Note: the PDK is modified. The flow below ran on IHP SG13G2 with a modified .lib file, in which the cells' delays, pin capacitances and power were randomly rescaled. The results are therefore not those of the original IHP SG13G2. The other PDK files (.lef, .gds, wire RC) are unchanged.

### src/rtl/bitstream_byte_packer.sv
// Packs 0-8 MSB-aligned bytes per cycle into 64-bit words behind a first-word-fall-through FIFO.
// Optional feature: define BYTE_PACKER_STALL_COUNT_EN to add the stall_count output.
module bitstream_byte_packer #(
    parameter int FIFO_DEPTH = 4
) (
    input  logic        clock,
    input  logic        reset_n,
    input  logic [3:0]  in_byte_count,
    input  logic [63:0] in_val,
    input  logic        flush,
    output logic [63:0] out_data,
    output logic        out_valid,
    input  logic        out_ready,
    output logic        out_last,
    output logic [7:0]  out_byte_en,
    output logic        overflow,
    output logic        busy,
    output logic [31:0] total_word_count
`ifdef BYTE_PACKER_STALL_COUNT_EN
    ,
    output logic [31:0] stall_count
`endif
);
    localparam int PTR_W   = (FIFO_DEPTH > 1) ? $clog2(FIFO_DEPTH) : 1;
    localparam int CNT_W   = PTR_W + 1;
    localparam int ENTRY_W = 73;

    typedef enum logic [0:0] {ST_RUN = 1'b0, ST_FLUSH = 1'b1} state_t;

    state_t             state_r, state_nx;
    logic [119:0]       acc_r, acc_nx;
    logic [2:0]         res_r, res_nx;
    logic [3:0]         n_s;
    logic [3:0]         sum_s;
    logic [63:0]        in_mask_s;
    logic [119:0]       merged_s;
    logic               push_s;
    logic [63:0]        push_data_s;
    logic               push_last_s;
    logic [7:0]         push_be_s;
    logic               in_drop_s;

    logic [ENTRY_W-1:0] mem_r [FIFO_DEPTH];
    logic [PTR_W-1:0]   wr_ptr_r, rd_ptr_r;
    logic [CNT_W-1:0]   scount_r, occ_s;
    logic               full_s, pop_s, can_push_s, load_s, wr_en_s;
    logic [63:0]        out_data_r;
    logic               out_valid_r, out_last_r;
    logic [7:0]         out_be_r;
    logic               overflow_r, busy_r;
    logic [31:0]        word_cnt_r;

    // FIFO occupancy; the output register counts as one of the FIFO_DEPTH entries
    always_comb begin
        occ_s      = scount_r + CNT_W'(out_valid_r);
        full_s     = (occ_s == CNT_W'(FIFO_DEPTH));
        pop_s      = out_valid_r & out_ready;
        can_push_s = ~full_s | pop_s;
        load_s     = (~out_valid_r | pop_s) & (scount_r != {CNT_W{1'b0}});
    end

    // Accumulator append, full-word extraction and RUN/FLUSH next-state logic
    always_comb begin
        n_s         = (in_byte_count > 4'd8) ? 4'd8 : in_byte_count;
        in_mask_s   = ~(64'hFFFF_FFFF_FFFF_FFFF >> {n_s, 3'b000});
        merged_s    = acc_r | ({in_val & in_mask_s, 56'd0} >> {res_r, 3'b000});
        sum_s       = {1'b0, res_r} + n_s;
        state_nx    = state_r;
        acc_nx      = acc_r;
        res_nx      = res_r;
        push_s      = 1'b0;
        push_data_s = 64'd0;
        push_last_s = 1'b0;
        push_be_s   = 8'd0;
        in_drop_s   = 1'b0;
        case (state_r)
            ST_RUN: begin
                if (sum_s >= 4'd8) begin
                    push_s      = 1'b1;
                    push_data_s = merged_s[119:56];
                    push_be_s   = 8'hFF;
                    acc_nx      = {merged_s[55:0], 64'd0};
                end else begin
                    acc_nx      = merged_s;
                end
                // sum - 8 and sum share the low three bits over the reachable range
                res_nx = sum_s[2:0];
                if (flush) begin
                    state_nx = ST_FLUSH;
                end else begin
                    state_nx = ST_RUN;
                end
            end
            ST_FLUSH: begin
                if ((in_byte_count != 4'd0) || flush) begin
                    in_drop_s = 1'b1;
                end else begin
                    in_drop_s = 1'b0;
                end
                if (can_push_s) begin
                    push_s      = 1'b1;
                    push_data_s = acc_r[119:56];
                    push_last_s = 1'b1;
                    push_be_s   = ~(8'hFF >> res_r);
                    acc_nx      = 120'd0;
                    res_nx      = 3'd0;
                    state_nx    = ST_RUN;
                end else begin
                    state_nx    = ST_FLUSH;
                end
            end
            default: begin
                state_nx = ST_RUN;
                acc_nx   = 120'd0;
                res_nx   = 3'd0;
            end
        endcase
        wr_en_s = push_s & can_push_s;
    end

    // Packer state registers
    always_ff @(posedge clock or posedge reset_n) begin
        if (reset_n) begin
            state_r <= ST_RUN;
            acc_r   <= 120'd0;
            res_r   <= 3'd0;
        end else begin
            state_r <= state_nx;
            acc_r   <= acc_nx;
            res_r   <= res_nx;
        end
    end

    // FIFO storage, pointers and registered head
    always_ff @(posedge clock or posedge reset_n) begin
        if (reset_n) begin
            for (int i = 0; i < FIFO_DEPTH; i++) begin
                mem_r[i] <= {ENTRY_W{1'b0}};
            end
            wr_ptr_r    <= {PTR_W{1'b0}};
            rd_ptr_r    <= {PTR_W{1'b0}};
            scount_r    <= {CNT_W{1'b0}};
            out_valid_r <= 1'b0;
            out_data_r  <= 64'd0;
            out_last_r  <= 1'b0;
            out_be_r    <= 8'd0;
        end else begin
            if (wr_en_s) begin
                mem_r[wr_ptr_r] <= {push_data_s, push_last_s, push_be_s};
                wr_ptr_r        <= wr_ptr_r + PTR_W'(1);
            end
            if (load_s) begin
                out_valid_r <= 1'b1;
                out_data_r  <= mem_r[rd_ptr_r][72:9];
                out_last_r  <= mem_r[rd_ptr_r][8];
                out_be_r    <= mem_r[rd_ptr_r][7:0];
                rd_ptr_r    <= rd_ptr_r + PTR_W'(1);
            end else if (pop_s) begin
                out_valid_r <= 1'b0;
                out_data_r  <= 64'd0;
                out_last_r  <= 1'b0;
                out_be_r    <= 8'd0;
            end
            case ({wr_en_s, load_s})
                2'b10:   scount_r <= scount_r + CNT_W'(1);
                2'b01:   scount_r <= scount_r - CNT_W'(1);
                default: scount_r <= scount_r;
            endcase
        end
    end

    // Status flags and counters
    always_ff @(posedge clock or posedge reset_n) begin
        if (reset_n) begin
            overflow_r <= 1'b0;
            busy_r     <= 1'b0;
            word_cnt_r <= 32'd0;
        end else begin
            if (in_drop_s || (push_s && !can_push_s)) begin
                overflow_r <= 1'b1;
            end
            busy_r <= (state_r != ST_RUN) || (res_r != 3'd0) || (occ_s != {CNT_W{1'b0}});
            if (pop_s) begin
                word_cnt_r <= word_cnt_r + 32'd1;
            end
        end
    end

`ifdef BYTE_PACKER_STALL_COUNT_EN
    logic [31:0] stall_cnt_r;

    // Cycles where the head word waits on the sink
    always_ff @(posedge clock or posedge reset_n) begin
        if (reset_n) begin
            stall_cnt_r <= 32'd0;
        end else if (out_valid_r && !out_ready) begin
            stall_cnt_r <= stall_cnt_r + 32'd1;
        end
    end

    assign stall_count = stall_cnt_r;
`endif

    assign out_data         = out_data_r;
    assign out_valid        = out_valid_r;
    assign out_last         = out_last_r;
    assign out_byte_en      = out_be_r;
    assign overflow         = overflow_r;
    assign busy             = busy_r;
    assign total_word_count = word_cnt_r;

endmodule

### config.mk
export PLATFORM = ihp-sg13g2
export DESIGN_NAME = bitstream_byte_packer
export DESIGN_NICKNAME = d
export VERILOG_FILES = /design/src/rtl/bitstream_byte_packer.sv
export SDC_FILE = /design/constraint.sdc
export NUM_CORES = 2
export LEC_CHECK = 0
export BUFFER_PORTS_ARGS = -buffer_cell sg13g2_buf_2
export CORE_MARGIN = 25
export CORE_UTILIZATION = 61
export CTS_BUF_LIST = sg13g2_buf_4
export CTS_CLUSTER_DIAMETER = 150
export DETAILED_ROUTE_END_ITERATION = 6
export GPL_TIMING_DRIVEN = 0
export LIB_FILES = /design/modified/sg13g2_stdcell_typ_1p20V_25C.lib
export PLACE_DENSITY = 0.83
export SETUP_SLACK_MARGIN = 0.15
export SYNTH_ARGS = -nofsm -noshare
export SYNTH_HDL_FRONTEND = slang
export SYNTH_SLANG_ARGS = --single-unit
### constraint.sdc
create_clock -name clock -period 10.8 [get_ports clock]
set_input_delay 3.24 -clock clock [delete_from_list [all_inputs] [get_ports clock]]
set_output_delay 3.24 -clock clock [all_outputs]
set_load 0.02 [all_outputs]
### ihp-sg13g2_excerpts/config.mk
# Some lines of ihp-sg13g2/config.mk
# The design's config.mk overrides what is set with ?=.
export DONT_USE_CELLS += \
sg13g2_lgcp_1 \
sg13g2_sighold \
sg13g2_slgcp_1 \
sg13g2_dfrbp_2
export MIN_ROUTING_LAYER    ?= Metal2
export MAX_ROUTING_LAYER    ?= Metal5
### ihp-sg13g2_excerpts/tech.lef
# Some lines of ihp-sg13g2/lef/sg13g2_tech.lef
LAYER Metal1
  TYPE ROUTING ;
  DIRECTION HORIZONTAL ;
  PITCH 0.42 ;
  WIDTH 0.16 ;
END Metal1
LAYER Metal2
  TYPE ROUTING ;
  DIRECTION VERTICAL ;
  PITCH 0.48 ;
  WIDTH 0.20 ;
END Metal2
LAYER Metal3
  TYPE ROUTING ;
  DIRECTION HORIZONTAL ;
  PITCH 0.42 ;
  WIDTH 0.20 ;
END Metal3
LAYER Metal4
  TYPE ROUTING ;
  DIRECTION VERTICAL ;
  PITCH 0.48 ;
  WIDTH 0.20 ;
END Metal4
LAYER Metal5
  TYPE ROUTING ;
  DIRECTION HORIZONTAL ;
  PITCH 0.42 ;
  WIDTH 0.20 ;
END Metal5
# Some lines of ihp-sg13g2/lef/sg13g2_stdcell.lef
SITE CoreSite
  CLASS CORE ;
  SIZE 0.48 BY 3.78 ;
END CoreSite
### ihp-sg13g2_excerpts/setRC.tcl
# Some lines of ihp-sg13g2/setRC.tcl
# kohm/um and pF/um, for estimates until the routed wires are extracted.
set_layer_rc -layer Metal2 -resistance 2.53519E-03 -capacitance 1.69121E-04
set_layer_rc -layer Metal3 -resistance 1.54329E-03 -capacitance 1.82832E-04
set_layer_rc -layer Metal4 -resistance 6.31424E-04 -capacitance 1.66454E-04
set_layer_rc -layer Metal5 -resistance 6.84051E-04 -capacitance 8.57431E-05
set_wire_rc -signal -resistance 2.07259E-03 -capacitance 1.73072E-04
set_wire_rc -clock -resistance 2.48603E-03 -capacitance 1.44812E-04
### ihp-sg13g2_excerpts/modified/cells.lib
/* Modified .lib (not the original IHP SG13G2 values) */
/* An excerpt, not the whole library; the values are the modified ones that the flow read. Cells:
   for some kinds of gate, the type with the most instances after synthesis. It also covers part of
   the worst setup path after synthesis. Delay tables are given for some arcs of that path, cut to
   the rows and columns near its slews and loads. Of an arc's conditions, only those that set its
   delay on the path are kept. The other tables are samples, cut to their first index points. Other
   cells, attributes and tables are omitted. */
/* /design/modified/sg13g2_stdcell_typ_1p20V_25C.lib (modified) */
library (sg13g2_stdcell_typ_1p20V_25C) {
  delay_model : table_lookup;
  capacitive_load_unit (1,pf);
  leakage_power_unit : "1pW";
  time_unit : "1ns";
  voltage_unit : "1V";
  nom_voltage : 1.2;
  power_lut_template (POWER_7x7ds1) {
    variable_1 : input_transition_time;
    variable_2 : total_output_net_capacitance;
  }
  lu_table_template (TIMING_DELAY_7x7ds1) {
    variable_1 : input_net_transition;
    variable_2 : total_output_net_capacitance;
  }
  power_lut_template (passive_POWER_7x1ds1) {
    variable_1 : input_transition_time;
  }
  cell (sg13g2_a21oi_1) {
    area : 9.072;
    cell_leakage_power : 76.6996;
    pin (Y) {
      direction : "output";
      function : "!((A1*A2)+B1)";
      internal_power () {
        related_pin : "B1";
        rise_power (POWER_7x7ds1) {
          index_1 ("0.0186, 0.0966, 0.174");
          index_2 ("0.001, 0.0234, 0.039");
          values ( \
            "0.00266778, 0.00320006, 0.00315096", \
            "0.00259707, 0.00290401, 0.00296115", \
            "0.00278027, 0.00281295, 0.00288373" \
          );
        }
      }
    }
    pin (A1) {
      direction : "input";
      capacitance : 0.00430991;
    }
    pin (A2) {
      direction : "input";
      capacitance : 0.00436077;
    }
    pin (B1) {
      direction : "input";
      capacitance : 0.00411595;
    }
  }
  cell (sg13g2_a22oi_1) {
    area : 10.8486;
    pin (Y) {
      direction : "output";
      function : "!((A1*A2)+(B1*B2))";
      timing () {
        related_pin : "A1";
        timing_sense : negative_unate;
        timing_type : combinational;
        when : "(A2 * B1)";
        cell_fall (TIMING_DELAY_7x7ds1) {
          index_1 ("0.0186, 0.0966, 0.174");
          index_2 ("0.001, 0.0234, 0.039");
          values ( \
            "0.0289177, 0.0907855, 0.132503", \
            "0.049456, 0.118111, 0.160099", \
            "0.0627034, 0.142427, 0.186529" \
          );
        }
      }
    }
    pin (A1) {
      direction : "input";
      capacitance : 0.00443816;
    }
    pin (A2) {
      direction : "input";
      capacitance : 0.00442684;
    }
    pin (B1) {
      direction : "input";
      capacitance : 0.00434415;
    }
    pin (B2) {
      direction : "input";
      capacitance : 0.00431201;
    }
  }
  cell (sg13g2_and2_1) {
    area : 9.072;
    cell_leakage_power : 60.5484;
    pin (X) {
      direction : "output";
      function : "(A*B)";
    }
    pin (A) {
      direction : "input";
      capacitance : 0.00305107;
    }
    pin (B) {
      direction : "input";
      capacitance : 0.00304334;
    }
  }
  cell (sg13g2_and3_2) {
    area : 12.7008;
    pin (X) {
      direction : "output";
      function : "(A*B*C)";
      timing () {
        related_pin : "C";
        timing_sense : positive_unate;
        timing_type : combinational;
        cell_fall (TIMING_DELAY_7x7ds1) {
          index_1 ("0.0186, 0.0966");
          index_2 ("0.001, 0.0468");
          values ( \
            "0.0934444, 0.169858", \
            "0.140065, 0.217318" \
          );
        }
      }
    }
    pin (A) {
      direction : "input";
      capacitance : 0.00306535;
    }
    pin (B) {
      direction : "input";
      capacitance : 0.00302875;
    }
    pin (C) {
      direction : "input";
      capacitance : 0.00303341;
    }
  }
  cell (sg13g2_buf_1) {
    area : 7.2576;
    cell_leakage_power : 87.1504;
    pin (X) {
      direction : "output";
      function : "A";
    }
    pin (A) {
      direction : "input";
      capacitance : 0.00228602;
    }
  }
  cell (sg13g2_buf_4) {
    area : 14.5152;
    pin (X) {
      direction : "output";
      function : "A";
      timing () {
        related_pin : "A";
        timing_sense : positive_unate;
        timing_type : combinational;
        cell_fall (TIMING_DELAY_7x7ds1) {
          index_1 ("0.0186, 0.0966");
          index_2 ("0.001, 0.0936, 0.156");
          values ( \
            "0.0736846, 0.149442, 0.19123", \
            "0.117817, 0.194765, 0.236737" \
          );
        }
      }
    }
    pin (A) {
      direction : "input";
      capacitance : 0.00373917;
    }
  }
  cell (sg13g2_dfrbpq_1) {
    area : 48.9888;
    cell_leakage_power : 336.941;
    pin (Q) {
      direction : "output";
      function : "IQ";
      timing () {
        related_pin : "CLK";
        timing_sense : non_unate;
        timing_type : rising_edge;
        cell_rise (TIMING_DELAY_7x7ds1) {
          index_1 ("0.0186, 0.0966, 0.174");
          index_2 ("0.001, 0.0234, 0.039");
          values ( \
            "0.161001, 0.228203, 0.272818", \
            "0.199699, 0.267493, 0.312228", \
            "0.226139, 0.293807, 0.338531" \
          );
        }
      }
    }
    pin (CLK) {
      direction : "input";
      capacitance : 0.00290816;
      internal_power () {
        rise_power (passive_POWER_7x1ds1) {
          index_1 ("0.0186, 0.0966, 0.174");
          values ( \
            "0.0140294, 0.0135388, 0.0135724" \
          );
        }
      }
    }
    pin (D) {
      direction : "input";
      capacitance : 0.0014906;
    }
    pin (RESET_B) {
      direction : "input";
      capacitance : 0.00534099;
    }
    ff (IQ,IQN) {
      clear : "RESET_B'";
      clocked_on : "CLK";
      next_state : "D";
    }
  }
  cell (sg13g2_inv_1) {
    area : 5.4432;
    cell_leakage_power : 26.4613;
    pin (Y) {
      direction : "output";
      function : "!(A)";
      timing () {
        related_pin : "A";
        timing_sense : negative_unate;
        timing_type : combinational;
        cell_rise (TIMING_DELAY_7x7ds1) {
          index_1 ("0.0186, 0.0966");
          index_2 ("0.001, 0.0234");
          values ( \
            "0.0146009, 0.0602768", \
            "0.0282817, 0.0904391" \
          );
        }
      }
    }
    pin (A) {
      direction : "input";
      capacitance : 0.00283878;
    }
  }
  cell (sg13g2_mux2_1) {
    area : 18.144;
    cell_leakage_power : 123.169;
    pin (X) {
      direction : "output";
      function : "(!S*A0)+(S*A1)";
      timing () {
        related_pin : "S";
        timing_sense : negative_unate;
        timing_type : combinational;
        when : "(A0 * !A1)";
        cell_fall (TIMING_DELAY_7x7ds1) {
          index_1 ("0.0186, 0.0966");
          index_2 ("0.001, 0.0234");
          values ( \
            "0.0914806, 0.135091", \
            "0.113515, 0.157078" \
          );
        }
      }
      internal_power () {
        related_pin : "S";
        rise_power (POWER_7x7ds1) {
          index_1 ("0.0186, 0.0966, 0.174");
          index_2 ("0.001, 0.0234, 0.039");
          values ( \
            "0.0127982, 0.0133349, 0.0133737", \
            "0.0126695, 0.0131789, 0.0132612", \
            "0.0126255, 0.0130351, 0.0131219" \
          );
        }
      }
    }
    pin (A0) {
      direction : "input";
      capacitance : 0.00330885;
    }
    pin (A1) {
      direction : "input";
      capacitance : 0.00343269;
    }
    pin (S) {
      direction : "input";
      capacitance : 0.00600987;
    }
  }
  cell (sg13g2_nand2_1) {
    area : 7.2576;
    cell_leakage_power : 34.9356;
    pin (Y) {
      direction : "output";
      function : "!(A*B)";
      timing () {
        related_pin : "A";
        timing_sense : negative_unate;
        timing_type : combinational;
        cell_rise (TIMING_DELAY_7x7ds1) {
          index_1 ("0.0186, 0.0966");
          index_2 ("0.001, 0.0234, 0.039");
          values ( \
            "0.016357, 0.0625394, 0.0936691", \
            "0.031468, 0.0932494, 0.12549" \
          );
        }
      }
    }
    pin (A) {
      direction : "input";
      capacitance : 0.00380943;
    }
    pin (B) {
      direction : "input";
      capacitance : 0.00393112;
    }
  }
  cell (sg13g2_nor2_1) {
    area : 7.2576;
    cell_leakage_power : 58.8757;
    pin (Y) {
      direction : "output";
      function : "!(A+B)";
    }
    pin (A) {
      direction : "input";
      capacitance : 0.00398329;
    }
    pin (B) {
      direction : "input";
      capacitance : 0.00382397;
    }
  }
  cell (sg13g2_nor4_2) {
    area : 21.7728;
    pin (Y) {
      direction : "output";
      function : "!(A+B+C+D)";
      timing () {
        related_pin : "D";
        timing_sense : negative_unate;
        timing_type : combinational;
        cell_rise (TIMING_DELAY_7x7ds1) {
          index_1 ("0.0186, 0.0966");
          index_2 ("0.001, 0.0468");
          values ( \
            "0.0616432, 0.336515", \
            "0.0856718, 0.361876" \
          );
        }
      }
    }
    pin (A) {
      direction : "input";
      capacitance : 0.00754413;
    }
    pin (B) {
      direction : "input";
      capacitance : 0.00748948;
    }
    pin (C) {
      direction : "input";
      capacitance : 0.0074304;
    }
    pin (D) {
      direction : "input";
      capacitance : 0.0072495;
    }
  }
  cell (sg13g2_o21ai_1) {
    area : 9.072;
    cell_leakage_power : 96.2464;
    pin (Y) {
      direction : "output";
      function : "!((A1+A2)*B1)";
      timing () {
        related_pin : "A1";
        timing_sense : negative_unate;
        timing_type : combinational;
        cell_rise (TIMING_DELAY_7x7ds1) {
          index_1 ("0.0186, 0.0966, 0.174");
          index_2 ("0.001, 0.0234");
          values ( \
            "0.0681783, 0.2281", \
            "0.0972553, 0.261153", \
            "0.116162, 0.28944" \
          );
        }
      }
    }
    pin (A1) {
      direction : "input";
      capacitance : 0.00455159;
    }
    pin (A2) {
      direction : "input";
      capacitance : 0.00450981;
    }
    pin (B1) {
      direction : "input";
      capacitance : 0.004333;
    }
  }
  cell (sg13g2_or2_1) {
    area : 9.072;
    cell_leakage_power : 54.0006;
    pin (X) {
      direction : "output";
      function : "(A+B)";
    }
    pin (A) {
      direction : "input";
      capacitance : 0.00311063;
    }
    pin (B) {
      direction : "input";
      capacitance : 0.00289437;
    }
  }
  cell (sg13g2_or3_1) {
    area : 12.7008;
    pin (X) {
      direction : "output";
      function : "(A+B+C)";
      timing () {
        related_pin : "A";
        timing_sense : positive_unate;
        timing_type : combinational;
        cell_fall (TIMING_DELAY_7x7ds1) {
          index_1 ("0.0186, 0.0966");
          index_2 ("0.001, 0.0234, 0.039");
          values ( \
            "0.147591, 0.230779, 0.272818", \
            "0.17757, 0.26093, 0.303365" \
          );
        }
      }
    }
    pin (A) {
      direction : "input";
      capacitance : 0.00326873;
    }
    pin (B) {
      direction : "input";
      capacitance : 0.00318481;
    }
    pin (C) {
      direction : "input";
      capacitance : 0.00302788;
    }
  }
  cell (sg13g2_xnor2_1) {
    area : 14.5152;
    cell_leakage_power : 175.29;
    pin (Y) {
      direction : "output";
      function : "!(A^B)";
      timing () {
        related_pin : "A";
        timing_sense : non_unate;
        timing_type : combinational;
        cell_rise (TIMING_DELAY_7x7ds1) {
          index_1 ("0.0186, 0.0966");
          index_2 ("0.001, 0.0234");
          values ( \
            "0.056028, 0.192007", \
            "0.0843959, 0.22514" \
          );
        }
      }
    }
    pin (A) {
      direction : "input";
      capacitance : 0.0059591;
    }
    pin (B) {
      direction : "input";
      capacitance : 0.00539361;
    }
  }
}
Results with the modified .lib:
### Yosys cells after proc, flatten, opt, wreduce, memory -nomap -nowiden

Index checks and enable logic that the tools add are counted.

* flip-flop bits (word level): 531
* input bits: 72
* output and inout port bits: 108
* logic and storage cells: 98

* add/sub/neg operators: 7
* magnitude comparators: 5
* equal/unequal tests: 4
* shift-type cells: 3
* muxes and demuxes: 35
* bitwise logic cells: 14
* reductions and logical operators: 13

Operator list (number)
* $bwmux W292: 1
* $mux W64: 4
* $mux W120: 2
* $pmux W120 S2: 1
* $mux W73: 3
* $bmux W73 S2: 1
* $demux W73 S2: 1
* $pmux W64 S2: 1
* $or A120 B120 Y120: 1
* $shr A120 B6 Y120: 1
* $and A64 B64 Y64: 1
* $not A64 Y64: 1
* $shr A64 B7 Y64 const A: 1
* $add A32 B1 Y32 const B: 1
* $mux W8: 4
* $pmux W8 S2: 1
* $pmux W3 S2: 2
* $mux W1: 10
* $reduce_bool A3 Y1: 3
* $not A8 Y8: 1
* $shr A8 B3 Y8 const A: 1
* $ge A3 B3 Y1 const B: 2
* $not A2 Y3: 2
* $add A2 B1 Y2 const B: 2
* 22 further kinds: 33

### Longest topological paths before layout

* depth in word-level cells: 10
* depth in mapped cells: 12
* depth with buffers taken out: 6

### Worst setup path after synthesis

OpenSTA, ideal clock, no wires.

* path type: input to register
* start point: in in_byte_count[1]
* end point: reg mem_r[149] (netlist bit)
* library setup time: 0.122 ns
* data arrival time: 4.482 ns
* data required time: 10.678 ns
* path slack: 6.196 ns
* cell stages on the path: 11
* path buffers: 6
* cells stage by stage: buf_4 a22oi_1 or3_1 buf_4 and3_2 buf_4 nor4_2 buf_2 buf_8 buf_4 mux2_1

* word-level cells in the longest chain between the ends: 7
* elaborated cells between the ends (all ways): 10

Ends and longest elaborated chain
* from (decl): line 8 `input logic [3:0] in_byte_count,`
* $gt A4 B4 Y1: line 64 `n_s = (in_byte_count > 4'd8) ? 4'd8 : in_byte_count;`
* $mux W4 (*): line 64
* $add A3 B4 Y4 (*): line 67 `sum_s = {1'b0, res_r} + n_s;`
* $ge A4 B4 Y1 (*): line 78 `if (sum_s >= 4'd8) begin`
* $mux W8 / $mux W1 (equally long branches): line 78
* $pmux W8 S2 / $pmux W1 S2 (equally long branches): line 76 `case (state_r)`
* $bwmux W292 / $and A1 B1 Y1 (equally long branches): line 149, 118
* to (signal, indexed assignment): line 138 `mem_r[i] <= {ENTRY_W{1'b0}};`
* to (signal, indexed assignment): line 149 `mem_r[wr_ptr_r] <= {push_data_s, push_last_s, push_be_s};`
* to (decl): line 43 `logic [ENTRY_W-1:0] mem_r [FIFO_DEPTH];`

Every way passes the cells marked *; elsewhere a longest branch is shown, timed or not.
A chain may end at the register's enable or synchronous reset.

### Final worst setup path

* start point: in in_byte_count[2]
* end point: reg mem_r[29] (netlist bit)

* word-level cells in the longest chain between the ends: 10
* elaborated cells between the ends (all ways): 15

Ends and longest elaborated chain
* $gt A4 B4 Y1: line 64
* $mux W4 (*): line 64
* $shr A64 B7 Y64: line 65 `in_mask_s = ~(64'hFFFF_FFFF_FFFF_FFFF >> {n_s, 3'b000});`
* $not A64 Y64: line 65
* $and A64 B64 Y64: line 66 `merged_s = acc_r | ({in_val & in_mask_s, 56'd0} >> {res_r, 3'b000});`
* $shr A120 B6 Y120: line 66
* $or A120 B120 Y120: line 66
* $mux W64: line 78
* $pmux W64 S2: line 76
* $bwmux W292: line 149

Marks and branches as above.

### The excerpt's cells in the synthesized netlist

Cells by type
* dfrbpq_1: number 531, area of all instances 26013.1 um^2
* mux2_1: number 265, area of all instances 4808.2 um^2
* a21oi_1: number 157, area of all instances 1424.3 um^2
* o21ai_1: number 155, area of all instances 1406.2 um^2
* inv_1: number 149, area of all instances 811.0 um^2
* a22oi_1: number 143, area of all instances 1551.3 um^2
* nand2_1: number 141, area of all instances 1023.3 um^2
* nor2_1: number 122, area of all instances 885.4 um^2
* buf_1: number 118, area of all instances 856.4 um^2
* and2_1: number 70, area of all instances 635.0 um^2
* buf_4: number 36, area of all instances 522.5 um^2
* xnor2_1: number 30, area of all instances 435.5 um^2
* and3_2: number 7, area of all instances 88.9 um^2
* or2_1: number 6, area of all instances 54.4 um^2
* nor4_2: number 3, area of all instances 65.3 um^2
* or3_1: number 3, area of all instances 38.1 um^2
* other types (19): number 510, area of all instances 8153.9 um^2
* total: number 2446, area of all instances 48772.9 um^2

### Worst setup path after synthesis, arc by arc

OpenSTA, ideal clock, no wires.

* path type: input to register
* input arrival: 3.2400 ns

Arcs
* buf_4: arc A->X, transitions rise->rise, input slew 0.0000 ns, load 0.0278 pF, cell delay 0.0976 ns
* a22oi_1: arc A1->Y, transitions rise->fall, input slew 0.0518 ns, load 0.0116 pF, cell delay 0.0685 ns
* or3_1: arc A->X, transitions fall->fall, input slew 0.0622 ns, load 0.0036 pF, cell delay 0.1739 ns
* buf_4: arc A->X, transitions fall->fall, input slew 0.0400 ns, load 0.0150 pF, cell delay 0.0973 ns
* and3_2: arc C->X, transitions fall->fall, input slew 0.0322 ns, load 0.0036 pF, cell delay 0.1059 ns
* buf_4: arc A->X, transitions fall->fall, input slew 0.0272 ns, load 0.0216 pF, cell delay 0.0955 ns
* nor4_2: arc D->Y, transitions fall->rise, input slew 0.0374 ns, load 0.0027 pF, cell delay 0.0776 ns
* buf_2: arc A->X, transitions rise->rise, input slew 0.0877 ns, load 0.0249 pF, cell delay 0.1491 ns
* buf_8: arc A->X, transitions rise->rise, input slew 0.0747 ns, load 0.0374 pF, cell delay 0.1150 ns
* buf_4: arc A->X, transitions rise->rise, input slew 0.0405 ns, load 0.0557 pF, cell delay 0.1504 ns
* mux2_1: arc S->X, transitions rise->fall, input slew 0.0844 ns, load 0.0015 pF, cell delay 0.1110 ns

* data arrival time: 4.4818 ns
* data required time: 10.6780 ns
* path slack: 6.1963 ns

Results with the modified .lib:
==> reports/qor.txt <==
===============================================================================================
Outcome                                                                            finished, violations left
Failing checks                                                                     DRC, fanout limit
Routability congestion estimate from global placement                                    0.6945
RSZ-0062 raised after global routing                                                      false
Synthesized cell area                                                                 48780 µm²
Root cell of the clock tree                                                        sg13g2_buf_4
Well tap count                                                                                0
Finished layout cell area                                                             53390 µm²
Effective utilization at floorplan                                                       0.6179
Final count of negative-setup-slack endpoints                                                 0
Clock Sinks                                                                                 531
Placement-stage cell area                                                             51970 µm²
Tmin final                                                                             5.496 ns
H-tree Lvls                                                                                   4
Share of final-layout standard cells stronger than drive strength 1                      0.1479
Sequential share of the synthesized area                                                 0.5334
Unique cell type count in the Yosys netlist                                                  35
Pin count of the biggest net entering global routing                                         17
Number of iterations in the first detailed-routing pass                                       7
Final HPWL DP                                                                          101.9 mm
FF+latch count, synth                                                                       531
Area share of the largest cell type after synthesis                                      0.5334
Most frequent cell after synthesis                                                 sg13g2_dfrbpq_1
Top area cells in the synthesized netlist                                          sg13g2_dfrbpq_1 (53%), sg13g2_mux2_1 (9.9%), sg13g2_mux4_1 (6.3%)
Number of synthesis warnings                                                                  1
Period utilisation layout                                                                0.5089
Total number of vias                                                                     22.99k
Layout area overhead                                                                     9.448%
Global-route wire length before repair                                                 183.6 mm
Number of buffers added to fix hold violations after cts                                      0
Delay-heaviest family, CP                                                          buffers and inverters
Maxcap violations                                                                             0
Leak pwr                                                                                1152 nW
CP Class                                                                              in -> reg
Crit-path most repeated cell                                                       sg13g2_buf_1
Required time at the endpoint of the critical path                                     11.27 ns
Leading post-synthesis cells by instance count                                     sg13g2_dfrbpq_1 (531), sg13g2_mux2_1 (265), sg13g2_a21oi_1 (157), sg13g2_o21ai_1 (155), sg13g2_inv_1 (149)
Least-Margin Pin Slew                                                                 0.6879 ns
Clock tree from TritonCTS                                                                  done
Final Skew                                                                           0.05935 ns
Pre-CTS setup slack                                                                    4.834 ns
Worst-path cell chain                                                              buf_2, buf_4, buf_1, a21oi_1, nand3_1, buf_4, buf_1, nand2_1, nor3_2, buf_8, buf_1, buf_8, buf_1, mux2_1
Synth area leader                                                                  sg13g2_dfrbpq_1
Number of buffers on the longest clock path                                                   3
Sum Neg Setup Slack                                                                        0 ns
Final nets                                                                                 3007
Pins over their fanout limit                                                                  1
Number of top-level pins                                                                    180
Worst-Skew Late Latency                                                                 0.63 ns
IR drop worst, VDD                                                                      8754 µV
Total die area                                                                       110700 µm²
Gate count after technology mapping                                                        2446
Classification of the worst-slack hold path                                          reg -> reg
Number of pins exceeding their max-slew limit in the final report                             0
Post CTS Setup Buffer Count                                                                   0
Chip Height                                                                            332.8 µm
Final hold slack                                                                      0.2825 ns
Antenna violations before repair                                                              1
Arrival @ worst endpoint                                                                5.97 ns
Clock input transition at the sequential cells of the worst setup and hold paths        0.07 ns
Flip-flop cell with the highest count after synthesis                              sg13g2_dfrbpq_1
Vias in the first global route                                                           22.54k
Wirelength, routed                                                                     127.0 mm
Critical Path End Type                                                                     flop
Highest net fanout along the worst path                                                       8
Final worst-path setup slack                                                           5.304 ns
GR Util All Layers                                                                       0.1454
Post-detailed-route count of antenna-violating nets                                           0
PortBufs                                                                                    146
Power per cell area                                                                174.5 nW/µm²
Library cell contributing the largest single delay on the critical path            sg13g2_buf_1
Core area                                                                             78950 µm²
Detailed-route wire length per cell                                                    43.11 µm
Mean area per synthesized cell                                                        19.94 µm²
Power after layout                                                                     9.317 mW
Launching element type of the critical path                                        primary input
Maximum operating frequency                                                          0.1820 GHz
Max transition margin                                                                    0.7257
Placement row count                                                                          74
GRT Residual Overflow                                                                         0
Width of the die                                                                       332.8 µm
Worst path max stage delay                                                              0.36 ns
TritonCTS Buffers                                                                            84
Via count normalized by instance count                                                    7.799
Antenna Diode Count                                                                           0
Post-Syn Nets                                                                              2518
Number of gates resized after CTS                                                             0
Final hold violations                                                                         0
Number of design rule violations left after detail routing                                   15
Count of routing violations after the opening detailed-route iteration                     2433
Buffers plus inverters on the worst setup path                                                9
===============================================================================================
worst min-delay path: cells and delay by family (launching register included):
kind	cells	cell delay (ns)
compound gates	1	0.03
flops	1	0.19
buf+inv	1	0.04
per-layer routing:
metal   wire [µm]  up-vias  GRT usage
Metal5       3308        -   0.008678
Metal4      16700      237    0.03419
Metal3      53780     1700     0.2242
Metal2      53250    10840     0.3273
Metal1          -    10210          -
path summary, 6_finish.rpt:
| path | end | cells past startpoint | start | slack (ns) |
|---|---|---|---|---|
| setup reg to reg | mem_r[29] | 15 | res_r[0] | 7.68 |
| min in group asynchronous | out_data[23] | 4 | reset_n | 3.37 |
| hold / removal | acc_r[84] | 2 | acc_r[84] | 0.28 |
| max in group asynchronous | overflow | 8 | reset_n | 6.17 |
| setup / recovery | mem_r[29] | 14 | in_byte_count[2] | 5.30 |
| hold reg to reg | acc_r[84] | 2 | acc_r[84] | 0.28 |
layout by cell type, fill, tap and decap left out, drive strengths merged, types with 14 or more instances in the layout:
cell type and n:
and3 20, o21ai 155, mux2 265, a21o 27, nor3 27, nor2b 15, xnor2 30, inv 150
and2 70, a21oi 163, dfrbpq 531, a22oi 143, nand3 61, nor4 14, a221oi 92, nor2 125
nand2 141, mux4 81, buf 787
metrics by stage:
step                      std cells    util
final                          2947  0.6762
after CTS                      2947  0.6762
after detailed placement       2849  0.6583
after global placement         2592  0.6346
after floorplan                2446       -
after global routing           2947  0.6762
report_power, final:
part | internal [mW] | switching (mW)
logic | 1.82 | 1.86
clock network | 0.433 | 0.457
registers | 4.50 | 0.246
total | 6.75 | 2.56
kinds of logic after synthesis:
logic type / after synthesis / share of synthesized area
buffers and inverters: 436 / 0.07619
and+or+nand+nor: 515 / 0.09125
DFF: 531 / 0.5334
AOI/OAI and AO/OA: 580 / 0.1260
muxes: 346 / 0.1619
xor gates and xnor gates: 38 / 0.01131
cell type report:
type,count,area [µm²]
Buffer,287,2905
Clock buffer,97,1408
Clock inverter,1,10.89
Fill cell,3528,25560
Inverter,149,811.0
Multi-Input combinational cell,1479,19050
Sequential cell,531,26010
Timing Repair Buffer,403,3190
sequential cells by signal, indices dropped and copies added (netlist names), 2 cells and up:
name              count
wr_ptr_r              2
rd_ptr_r              2
acc_r               120
mem_r               292
total_word_count     32
out_byte_en           8
out_data             64
scount_r              3
res_r                 3
Power figures use the tool's default switching activity.
